$ cat config.mk
export PLATFORM = asap7
export DESIGN_NAME = uart_tx_arbiter
export DESIGN_NICKNAME = d
export VERILOG_FILES = /design/src/rtl/uart_pkg.sv /design/src/rtl/uart_tx_serializer.sv /design/src/rtl/uart_tx_arbiter.sv
export SDC_FILE = /design/constraint.sdc
export NUM_CORES = 1
export LEC_CHECK = 0
export BUFFER_PORTS_ARGS = -buffer_cell BUFx2_ASAP7_75t_R
export CAP_MARGIN = 20
export CORE_MARGIN = 1
export CORE_UTILIZATION = 56
export CORNER = BC
export CTS_CLUSTER_DIAMETER = 30
export DETAILED_ROUTE_END_ITERATION = 6
export GPL_TIMING_DRIVEN = 0
export HOLD_SLACK_MARGIN = 2.0
export PLACE_DENSITY_LB_ADDON = 0.25
export SETUP_SLACK_MARGIN = 20.0
export SLEW_MARGIN = 20
export SYNTH_ARGS = -nofsm -noshare
export SYNTH_HDL_FRONTEND = slang
export SYNTH_SLANG_ARGS = --single-unit
$ cat constraint.sdc
# times in ps, capacitances in fF
create_clock -name clk -period 240 [get_ports clk]
set_input_delay 0 -clock clk [delete_from_list [all_inputs] [get_ports clk]]
set_output_delay 0 -clock clk [all_outputs]
set_load 5 [all_outputs]
$ cat src/rtl/uart_pkg.sv
// Shared definitions for the icestick UART transmit path: arbiter states,
// frame geometry and the default bit period.
package uart_pkg;

  typedef enum logic [1:0] {
    ST_IDLE = 2'd0,
    ST_SEND = 2'd1,
    ST_HOLD = 2'd2
  } arb_state_e;

  localparam int FRAME_BITS       = 10;
  localparam int DEFAULT_BAUD_DIV = 1250;  // 12 MHz / 9600

  // Line level for bit position idx of an 8N1 frame (0 = start, 9 = stop).
  function automatic logic frame_bit(input logic [7:0] d, input logic [3:0] idx);
    if (idx == 4'd0) return 1'b0;
    if (idx >= 4'd9) return 1'b1;
    return d[3'(idx - 4'd1)];
  endfunction

endpackage

$ cat src/rtl/uart_tx_serializer.sv
// 8N1 serializer: a start pulse loads a byte, the frame begins the next cycle
// and done strobes during the final stop-bit cycle.
module uart_tx_serializer
  import uart_pkg::*;
#(
  parameter int BAUD_DIV = DEFAULT_BAUD_DIV
) (
  input  logic       clk,
  input  logic       resetn,
  input  logic       start,
  input  logic [7:0] data,
  output logic       tx,
  output logic       done
);

  localparam int BW = (BAUD_DIV > 1) ? $clog2(BAUD_DIV) : 1;
  localparam logic [BW-1:0] BAUD_LAST = BW'(BAUD_DIV - 1);
  localparam logic [3:0]    BIT_LAST  = 4'(FRAME_BITS - 1);

  logic          active_q, active_d;
  logic [BW-1:0] baud_q, baud_d;
  logic [3:0]    bit_q, bit_d;
  logic [7:0]    data_q, data_d;
  logic          bit_end;

  assign bit_end = (baud_q == BAUD_LAST);
  assign done    = active_q && bit_end && (bit_q == BIT_LAST);
  // Idle-high whenever no frame is active, including straight out of reset.
  assign tx      = active_q ? frame_bit(data_q, bit_q) : 1'b1;

  always_comb begin
    active_d = active_q;
    baud_d   = baud_q;
    bit_d    = bit_q;
    data_d   = data_q;
    if (start) begin
      active_d = 1'b1;
      baud_d   = '0;
      bit_d    = '0;
      data_d   = data;
    end else if (active_q) begin
      if (bit_end) begin
        baud_d = '0;
        if (bit_q == BIT_LAST) active_d = 1'b0;
        else                   bit_d    = bit_q + 4'd1;
      end else begin
        baud_d = baud_q + 1'b1;
      end
    end
  end

  always_ff @(posedge clk or negedge resetn) begin
    if (!resetn) begin
      active_q <= 1'b0;
      baud_q   <= '0;
      bit_q    <= '0;
      data_q   <= '0;
    end else begin
      active_q <= active_d;
      baud_q   <= baud_d;
      bit_q    <= bit_d;
      data_q   <= data_d;
    end
  end

endmodule

$ cat src/rtl/uart_tx_arbiter.sv
// Round-robin arbiter sharing one 8N1 transmitter among NREQ byte streams,
// with an owner lock that keeps the line for multi-byte messages.
module uart_tx_arbiter
  import uart_pkg::*;
#(
  parameter int NREQ     = 4,
  parameter int BAUD_DIV = DEFAULT_BAUD_DIV
) (
  input  logic                     clk,
  input  logic                     resetn,
  input  logic [NREQ-1:0]          req_valid,
  input  logic [8*NREQ-1:0]        req_data,
  input  logic [NREQ-1:0]          req_lock,
  output logic [NREQ-1:0]          req_ready,
  output logic                     tx,
  output logic                     busy,
  output logic [$clog2(NREQ)-1:0]  grant_id
);

  localparam int IDW = $clog2(NREQ);

  arb_state_e           state_q, state_d;
  logic [IDW-1:0]       ptr_q, ptr_d;
  logic [IDW-1:0]       grant_q, grant_d;
  logic [IDW-1:0]       win_idx, sel;
  logic                 win_found, accept, ser_done;
  logic [NREQ-1:0][7:0] data_pk;

  assign data_pk  = req_data;
  assign busy     = (state_q != ST_IDLE);
  assign grant_id = grant_q;

  // First valid requester scanning upward from the round-robin pointer.
  always_comb begin
    int idx;
    logic [IDW-1:0] cand;
    idx       = 0;
    cand      = '0;
    win_found = 1'b0;
    win_idx   = '0;
    for (int k = 0; k < NREQ; k++) begin
      idx = int'(ptr_q) + k;
      if (idx >= NREQ) idx = idx - NREQ;
      cand = IDW'(idx);
      if (!win_found && req_valid[cand]) begin
        win_found = 1'b1;
        win_idx   = cand;
      end
    end
  end

  always_comb begin
    state_d   = state_q;
    ptr_d     = ptr_q;
    grant_d   = grant_q;
    req_ready = '0;
    accept    = 1'b0;
    sel       = grant_q;
    case (state_q)
      ST_IDLE: begin
        accept = win_found;
        sel    = win_idx;
      end
      ST_SEND: begin
        if (ser_done) state_d = req_lock[grant_q] ? ST_HOLD : ST_IDLE;
      end
      ST_HOLD: begin
        if (req_valid[grant_q])     accept  = 1'b1;
        else if (!req_lock[grant_q]) state_d = ST_IDLE;
      end
      default: state_d = ST_IDLE;
    endcase
    // The strobe is an output of a reset block, so it is masked while reset is held.
    accept = accept && resetn;
    if (accept) begin
      req_ready[sel] = 1'b1;
      grant_d        = sel;
      ptr_d          = (sel == IDW'(NREQ - 1)) ? '0 : sel + 1'b1;
      state_d        = ST_SEND;
    end
  end

  always_ff @(posedge clk or negedge resetn) begin
    if (!resetn) begin
      state_q <= ST_IDLE;
      ptr_q   <= '0;
      grant_q <= '0;
    end else begin
      state_q <= state_d;
      ptr_q   <= ptr_d;
      grant_q <= grant_d;
    end
  end

  uart_tx_serializer #(.BAUD_DIV(BAUD_DIV)) u_ser (
    .clk    (clk),
    .resetn (resetn),
    .start  (accept),
    .data   (data_pk[sel]),
    .tx     (tx),
    .done   (ser_done)
  );

endmodule

==> run_results.csv, run 1 <==
group,metric,value,unit
grt,first_global_vias,2746,
pwr,power_density,23400,mW/mm2
grt,overflow,0,
clocking,cts_buffers,5,
synth,synthTopCellsByArea,"DFFASRHQNx1, OA21x2, OR3x1",
timing,hold_violations,0,
drt,drt_pass1_iterations,3,
critical_path,crit_chain,"BUFx6f, NAND2x1, OA211x2, OA21x2, OR4x1, BUFx6f, INVx5, AND3x1, BUFx3",
clocking,cts.clk_slew.worst_paths,21,ps
place,postPlaceCellArea,38.6,um2
pwr,p_leak,29.6,nW
critical_path,reg2regPathDepth,11,
hold_path,hp-start,"req_data[17]",
timing,min_period,243,ps
critical_path,crit_start,"grant_id[1]",
synth,syn-cell-area,32.3,um2
drt,drt-wirelength-per-cell,2.02,um
grt,grt_pass1_wl,1250,um
critical_path,worstSetupPathType,"reg2out",
place,gp_congestion,0.544,
pwr,worst_ir_drop_vdd,4.67,mV
timing,fin_tns_setup,-9.03,ps
critical_path,cp_max_fo,7,
drt,viasPerCell,6.72,
critical_path,crit_arrival,243,ps
critical_path,cp.buffers_inverters,4,
grt,gr-usage-all-layers,0.108,
hold_path,hp-class,"in2reg",
critical_path,r2r_setup_slack,3,ps
timing,timing.clock.skew,3.25,ps
critical_path,critPathMaxStageDelay,46,ps
hold_path,hold_depth,4,
run,drv_cap,0,
finish,fin_nets,428,
finish,drive_above_1_share,0.543,
drt,drc_errors,0,
synth,synth_ff_type,"DFFASRHQNx1",
critical_path,r2r-start,"grant_id[1]",
timing,setup_viol,4,
synth,async_flop_share,1.00,
timing,maxSlewHeadroom,0.699,
floorplanning,pin_count,50,
clocking,cts_max_level,2,
place,port_buffers,48,
floorplanning,dieArea,92.0,um2
clocking,clockBufferDepth,2,
synth,synth.ff_latch_count,30,
place,dp_hpwl,498,um
timing,worst_pin_slew,96.3,ps
floorplanning,rows,27,
synth,yosys.area.top_type,"DFFASRHQNx1",
floorplanning,die_w,9.59,um
finish,final_util,0.830,
finish,antenna_cells,0,
floorplanning,core_area,55.1,um2
timing,grt_setup_unrepaired,"true",
status,violations,"negative setup slack",
place,dp_slack,7.39,ps
critical_path,cp-end-kind,"primary output",
synth,syn_area_per_cell,0.132,um2
drt,num_vias,2964,
finish,fill_cells,229,
critical_path,cp-start-kind,"flop",
finish,areaGrowthSynthToFinish,41.6,%
grt,grt_max_degree,31,
status,status,"complete, but fails checks",
critical_path,cp.depth,9,
synth,syn_inst,244,
clocking,cts_sinks,30,
clocking,cts_tree,"done",
finish,fin_area,45.7,um2
critical_path,crit_required,240,ps
synth,synth_top_area_frac,0.352,
critical_path,cp_slowest_cell,"DFFASRHQNx1",
synth,ys_warn_count,1,
synth,seq_area_frac_synth,0.352,
critical_path,crit_top_cell,"BUFx6f",
drt,ant_nets,0,
timing,setup_ws,-3.33,ps
clocking,clockRootBuffer,"BUFx2",
drt,first_iter_violations,55,
clocking,clock_latency,37,ps
timing,holdWs,8.78,ps
timing,fmax,4.11,GHz
timing,slew_violations,0,
critical_path,path_delay_family,"buffers and inverters",
synth,post_synth_num_cell_types,31,
floorplanning,die_y,9.59,um
timing,timing.final.crit_share,1.01,
drt,wl,892,um
floorplanning,initial_utilization,0.586,
## state kept, by name, indices dropped and copies added (netlist names)
signal / flops
grant_id: 2
ptr_q: 2
state_q: 2
u_ser.active_q: 1
u_ser.baud_q: 11
u_ser.bit_q: 4
u_ser.data_q: 8
## per-stage QoR
stage,std cells,total power [W]
3_3_place_gp,375,0.000767
2_1_floorplan,273,0.000710
6_report,441,0.00107
4_1_cts,427,0.00100
3_5_place_dp,375,0.000774
5_1_grt,441,0.00109
## path summary, 6_finish.rpt
| path | endpoint |
|---|---|
| max in group asynchronous | u_ser.bit_q[1] |
| setup reg to reg | grant_id[0] |
| hold / removal | u_ser.data_q[1] |
| setup / recovery | req_ready[2] |
| hold reg to reg | u_ser.data_q[3] |
| min in group asynchronous | u_ser.data_q[0] |
## logic make-up after synthesis
logic type | share of synthesized area
other | 0.00135
xor gates and xnor gates | 0.0257
and+or+nand+nor | 0.285
AOI/OAI and AO/OA | 0.260
DFF | 0.352
buffers and inverters | 0.0763
## metal layers
layer,part of all wire,wire [um],up-vias,GRT usage
M7,0,0,-,0
M6,0,0,0,0
M2,0.31,280,1575,0.224
M3,0.54,478,248,0.233
M5,0.028,25,0,0.0329
M4,0.12,107,27,0.0333
M1,-,-,1114,-
## tightest hold or removal path: stages
cell	delay, ps
BUFx2	10
OR3x1	9
OA21x2	13
OA221x2	13
## cells in the final DEF, fill, tap and decap left out, drive strengths merged
cell type | Yosys | routed
DFFASRHQN | 30 | 30
AND4 | 4 | 4
AO21 | 11 | 11
AO32 | 1 | 1
NOR2 | 9 | 9
OAI21 | 5 | 5
AND3 | 11 | 11
OR4 | 8 | 8
NOR3 | 1 | 1
NAND2 | 20 | 20
XNOR2 | 3 | 3
AOI21 | 3 | 3
OA222 | 1 | 1
BUF | 17 | 131
OR5 | 3 | 3
OA21 | 23 | 23
OR2 | 8 | 8
INV | 23 | 23
AND2 | 14 | 14
OA31 | 2 | 2
AND5 | 1 | 1
OA221 | 8 | 8
XOR2 | 2 | 2
TIEHI | 1 | 30
AO221 | 1 | 1
OR3 | 22 | 22
OA211 | 12 | 12
## cell usage after synthesis (4+ instances only)
master       count
NAND2x1         20
BUFx2            8
AND4x1           4
NOR2x1           9
OAI21x1          5
OA211x2         12
OR4x1            8
OR3x1           22
INVx1           21
OA21x2          23
AND3x1          11
BUFx3            8
OR2x2            8
DFFASRHQNx1     30
AND2x2          14
AO21x1          11
OA221x2          8
## cell type report
cell class,instances,area [um2],share of cell area
clock buffer,8,0.846,0.0185
inverter,23,1.11,0.0242
timing repair buffer,106,8.88,0.194
tie,30,1.31,0.0287
sequential,30,11.4,0.249
buffer,17,1.91,0.0418
tap,54,1.57,0.0344
multi-input combinational,173,18.7,0.410
## report_power, final
group	internal (W)	leakage [nW]	total, W	switching [W]
Sequential	0.000245	3.43	0.000299	0.0000534
Clock	0.0000798	0.641	0.000145	0.0000653
Combinational	0.000354	25.5	0.000626	0.000271
Total	0.000680	29.6	0.00107	0.000390
## repair_timing
action	4_1_cts	5_1_grt
resized for setup	26	18
setup buffers	25	12
hold buffers	18	1
cloned	1	1
pin swaps	22	11
endpoints found under the hold margin	38	2
setup endpoints to repair	21	20
No activity file was read; power rests on OpenSTA's default activity.
==> run 2: changes to the inputs <==
--- a/config.mk
+++ b/config.mk
@@ -7,7 +7,6 @@
 export LEC_CHECK = 0
 export BUFFER_PORTS_ARGS = -buffer_cell BUFx2_ASAP7_75t_R
 export CAP_MARGIN = 20
-export CORE_MARGIN = 1
 export CORE_UTILIZATION = 56
 export CORNER = BC
 export CTS_CLUSTER_DIAMETER = 30
@@ -20,3 +19,4 @@
 export SYNTH_ARGS = -nofsm -noshare
 export SYNTH_HDL_FRONTEND = slang
 export SYNTH_SLANG_ARGS = --single-unit
+export TNS_END_PERCENT = 10
==> run 2 against run 1 <==
- the run ends with negative hold slack unresolved
- sequential share of layout area up 1.5 points
- critical path depth down 1
- routed wire length down 19%
- critical path type unchanged
- via count down 7.2%
- critical endpoint is now req_ready[0]
- highest routed layer unchanged
- global-route usage down 0.73 points
- core utilization down 4.6 points
==> run_results.csv, run 2 (synthesis gave the netlist of run 1 again) <==
group,metric,value,unit
finish,areaGrowthSynthToFinish,33.8,%
finish,fin_nets,406,
pwr,p_comb_frac,0.549,
finish,antenna_cells,0,
pwr,p_clk_frac,0.145,
critical_path,cp-start-kind,"flop",
drt,route.m4.wl,77,um
timing,fmax,4.18,GHz
grt,first_global_vias,2630,
drt,num_vias,2752,
clocking,cts_sinks,30,
clocking,clockBufferDepth,2,
place,dp_slack,7.39,ps
grt,grt_pass1_wl,1170,um
place,gp_congestion,0.544,
floorplanning,initial_utilization,0.586,
timing,hold_violations,1,
pwr,switching_share,0.362,
pwr,power_density,23000,mW/mm2
pwr,p_leak,26.1,nW
timing,setup_ws,0.738,ps
floorplanning,die_w,9.59,um
clocking,cts.clk_slew.worst_paths,22,ps
grt,grt_max_degree,31,
grt,gr-usage-all-layers,0.100,
drt,drt-m2-wl,243,um
finish,largest-register,"u_ser.baud_q",
timing,maxSlewHeadroom,0.685,
floorplanning,dieArea,92.0,um2
floorplanning,pin_count,50,
clocking,cts_max_level,2,
floorplanning,rows,27,
pwr,pwr-share-seq,0.307,
hold_path,hp-class,"in2async",
clocking,clockRootBuffer,"BUFx2",
drt,drt-wirelength-per-cell,1.72,um
run,drv_cap,0,
drt,drt_pass1_iterations,3,
timing,fin_tns_setup,0,ps
critical_path,r2r-start,"grant_id[0]",
grt,overflow,0,
status,status,"complete, but fails checks",
critical_path,reg2regPathDepth,8,
critical_path,cp-end-kind,"primary output",
critical_path,cp_max_fo,4,
critical_path,r2r-end,"u_ser.data_q[1]",
clocking,cts_tree,"done",
drt,viasPerCell,6.57,
drt,wl,721,um
finish,final_cell_mix,"BUFx2, DFFASRHQNx1, TIEHIx1",
critical_path,crit_required,240,ps
timing,setup_viol,0,
timing,holdWs,-0.996,ps
drt,route.m3.wl,378,um
critical_path,crit_arrival,239,ps
timing,timing.final.crit_share,0.997,
finish,final_common_cell,"BUFx2",
floorplanning,die_y,9.59,um
timing,min_period,239,ps
pwr,internal_power,0.000635,W
pwr,switching_power,0.000360,W
timing,worst_pin_slew,101,ps
finish,fin_area,43.2,um2
finish,drive_above_1_share,0.510,
place,port_buffers,48,
drt,drc_errors,0,
finish,largest_reg_flops,11,
clocking,cts_buffers,5,
place,dp_hpwl,498,um
pwr,worst_ir_drop_vdd,5.21,mV
finish,top_regs,"u_ser.baud_q (11), u_ser.data_q (8), u_ser.bit_q (4)",
place,postPlaceCellArea,38.6,um2
status,violations,"negative hold slack",
drt,first_iter_violations,37,
floorplanning,core_area,55.1,um2
drt,ant_nets,0,
pwr,power,0.000995,W
clocking,clock_latency,37,ps
critical_path,worstSetupPathType,"reg2out",
critical_path,r2r_setup_slack,9,ps
timing,slew_violations,0,
finish,final_util,0.784,
timing,grt_setup_unrepaired,"true",
timing,timing.clock.skew,3.21,ps
[run 2: cell count changes in the layout (fill, tap and decap cells not counted), moves of 2 or more]
cell | before | now
AND2x2 | 11 | 14
AND2x4 | 3 | 0
BUFx3 | 36 | 22
BUFx4f | 3 | 1
BUFx6f | 16 | 10
[run 2: worst max path at each step]
stage / start / endpoint / slack [ps] / depth (start not counted)
floorplan: grant_id[0] / grant_id[1] / 20 / 7
global placement: grant_id[1] / req_ready[2] / 9 / 9
detailed placement: grant_id[1] / req_ready[0] / 7 / 9
CTS: grant_id[1] / req_ready[0] / -0.6 / 9
global route: grant_id[0] / req_ready[0] / -5 / 8
finish: grant_id[0] / req_ready[0] / 0.7 / 8
[run 2: through the flow]
stage	hold WS [ps]	std cells
after floorplan	-16.9	273
after global placement	18.6	375
after detailed placement	18.5	375
after CTS	2.76	415
after global routing	1.45	419
final	-0.996	419
[run 2: worst max-delay path, stage by stage, from the launching register on]
cell	delay, ps
DFFASRHQNx1	52
INVx2	11
OA211x2	31
OA21x2	17
OR4x1	30
BUFx6f	18
INVx5	6
AND3x1	18
BUFx3	17
[run 2: area by class of cell]
class / count / area, um2
Multi-Input combinational cell: 173 / 18.5
Tie cell: 30 / 1.31
Sequential cell: 30 / 11.4
Buffer: 17 / 1.81
Timing Repair Buffer: 84 / 6.65
Tap cell: 54 / 1.57
Clock buffer: 8 / 0.846
Fill cell: 259 / 11.9
Inverter: 23 / 1.11
[run 2: metal layers]
metal	share of wire	global-route usage	vias to the layer above
M5	0.029	0.0314	0
M7	0	0	-
M3	0.52	0.213	177
M2	0.34	0.207	1482
M1	-	-	1070
M6	0	0	0
M4	0.11	0.0370	23
[run 2: what timing repair did]
action | CTS | global route
pin swaps | 24 | 22
gates cloned | 0 | 0
hold buffers | 18 | 0
endpoints found under the setup margin | 21 | 19
endpoints found under the hold margin | 38 | 0
setup buffers | 14 | 4
resized for setup | 24 | 4
[run 2: power groups by stage]
stage / combinational (W) / clock [W] / sequential, W
2_1_floorplan: 0.000404 / 0 / 0.000306
3_3_place_gp: 0.000453 / 0 / 0.000315
3_5_place_dp: 0.000458 / 0 / 0.000316
4_1_cts: 0.000524 / 0.000144 / 0.000304
5_1_grt: 0.000565 / 0.000148 / 0.000308
6_report: 0.000546 / 0.000144 / 0.000305
==> run 3: changes to the inputs <==
--- a/config.mk
+++ b/config.mk
@@ -5,12 +5,12 @@
 export SDC_FILE = /design/constraint.sdc
 export NUM_CORES = 1
 export LEC_CHECK = 0
-export BUFFER_PORTS_ARGS = -buffer_cell BUFx2_ASAP7_75t_R
 export CAP_MARGIN = 20
-export CORE_UTILIZATION = 56
+export CORE_UTILIZATION = 63
 export CORNER = BC
 export CTS_CLUSTER_DIAMETER = 30
 export DETAILED_ROUTE_END_ITERATION = 6
+export DONT_BUFFER_PORTS = 1
 export GPL_TIMING_DRIVEN = 0
 export HOLD_SLACK_MARGIN = 2.0
 export PLACE_DENSITY_LB_ADDON = 0.25
==> run 3 against run 2 <==
- routed wire length grew 21%
- flip-flop and latch count is the same
- worst setup slack lost 0.72 ps
- sequential share of layout area grew 0.84 points
- combinational power is essentially flat
- the flow now finishes without violations
- cell area shrank 3.1%
- clock skew shrank 0.19 ps
- clock power grew 3%
- die area shrank 8.9%
==> run_results.csv, run 3 (synthesis gave the netlist of run 1 again) <==
group,metric,value,unit
critical_path,r2r_setup_slack,0.02,ps
finish,areaGrowthSynthToFinish,29.6,%
timing,slew_violations,0,
finish,largest_reg_flops,11,
timing,setup_viol,0,
critical_path,reg2regPathDepth,8,
critical_path,cp-end-kind,"flop",
floorplanning,die_y,9.16,um
status,status,"complete, no violations",
pwr,power,0.00100,W
floorplanning,initial_utilization,0.645,
drt,viasPerCell,7.47,
run,drv_cap,0,
clocking,cts.clk_slew.worst_paths,22,ps
critical_path,cp-start-kind,"flop",
timing,worst_pin_slew,95.0,ps
drt,wl,869,um
drt,drt-m2-wl,252,um
critical_path,cp_max_fo,8,
grt,overflow,0,
finish,largest-register,"u_ser.baud_q",
critical_path,worstSetupPathType,"reg2reg",
grt,grt_pass1_wl,1280,um
drt,first_iter_violations,57,
timing,min_period,240,ps
hold_path,min_to,"state_q[1]",
finish,top_regs,"u_ser.baud_q (11), u_ser.data_q (8), u_ser.bit_q (4)",
timing,setup_ws,0.0203,ps
floorplanning,dieArea,83.9,um2
floorplanning,pin_count,50,
place,dp_slack,7.41,ps
finish,final_common_cell,"BUFx2",
drt,drt_pass1_iterations,5,
finish,final-seq-area,11.4,um2
clocking,clockRootBuffer,"BUFx2",
timing,grt_setup_unrepaired,"true",
clocking,cts_max_level,2,
finish,fill_cells,174,
drt,drt-wirelength-per-cell,2.19,um
clocking,cts_buffers,5,
clocking,clock_latency,37,ps
pwr,p_leak,25.1,nW
drt,route.m3.wl,450,um
finish,drive_above_1_share,0.484,
place,port_buffers,0,
finish,final_cell_mix,"BUFx2, DFFASRHQNx1, TIEHIx1",
drt,ant_nets,0,
floorplanning,core_area,50.0,um2
critical_path,crit_required,273,ps
pwr,worst_ir_drop_vdd,5.47,mV
grt,first_global_vias,2663,
timing,fmax,4.17,GHz
place,gp_congestion,0.565,
timing,timing.final.crit_share,1.00,
clocking,cts_sinks,30,
hold_path,hp-start,"req_lock[2]",
critical_path,r2r-start,"grant_id[0]",
timing,timing.clock.skew,3.03,ps
finish,fin_nets,386,
grt,grt_max_degree,31,
pwr,power_density,24000,mW/mm2
floorplanning,rows,26,
hold_path,hold_depth,4,
drt,drc_errors,0,
clocking,cts_tree,"done",
grt,gr-usage-all-layers,0.119,
drt,route.m4.wl,129,um
critical_path,crit_arrival,273,ps
timing,maxSlewHeadroom,0.703,
timing,hold_violations,0,
hold_path,hp-class,"in2reg",
clocking,clockBufferDepth,2,
place,dp_hpwl,471,um
critical_path,r2r-end,"u_ser.data_q[2]",
floorplanning,die_w,9.16,um
drt,num_vias,2966,
finish,multi_input_area,18.9,um2
finish,antenna_cells,0,
-- run 3: worst max-delay path, stage by stage (launching register included) --
cell         delay [ps]
DFFASRHQNx1          50
INVx2                18
OA211x2              33
OA21x2               17
OR4x1                30
BUFx3                18
AO221x1              25
BUFx6f               17
OA221x2              23
-- run 3: worst max path at each step --
| stage | end | startpoint |
|---|---|---|
| after global placement | grant_id[1] | grant_id[0] |
| after detailed placement | state_q[0] | grant_id[0] |
| after global routing | u_ser.data_q[0] | grant_id[0] |
| after floorplan | grant_id[1] | grant_id[0] |
| after CTS | u_ser.data_q[2] | grant_id[0] |
| final | u_ser.data_q[2] | grant_id[0] |
-- run 3: what timing repair did --
item,in CTS,in global routing
setup buffers,11,2
pin swaps,13,11
hold buffers,51,0
hold endpoints to repair,38,0
endpoints found under the setup margin,22,26
resized for setup,17,10
-- run 3: where the power goes --
group	internal, W	switching (W)
sequential	0.000245	0.0000608
clock	0.0000838	0.0000655
combinational	0.000295	0.000254
total	0.000624	0.000380
-- run 3: layout make-up --
class | count | share of cell area
tie cells | 30 | 0.0313
plain buffers | 17 | 0.0432
inverters | 23 | 0.0265
multi-input cells | 173 | 0.452
repair buffers | 64 | 0.117
well taps | 52 | 0.0362
flip-flops and latches | 30 | 0.272
clock buffers | 8 | 0.0212
-- run 3: through the flow --
stage	hold WS (ps)	instances	cell area (um2)	utilization	setup TNS [ps]
finish	6.37	397	41.9	0.837	0
global route	6.62	397	41.9	0.837	-13.1
CTS	5.08	395	41.3	0.826	0
detailed placement	-16.3	325	35.1	0.701	0
global placement	-16.2	325	35.1	0.701	0
floorplan	-16.9	273	33.6	-	0
-- run 3: metal layers --
layer,vias up,global-route usage,share of wire
M7,-,0,0
M6,0,0,0
M5,0,0.0430,0.043
M4,54,0.0455,0.15
M3,339,0.256,0.52
M2,1543,0.231,0.29
M1,1030,-,-
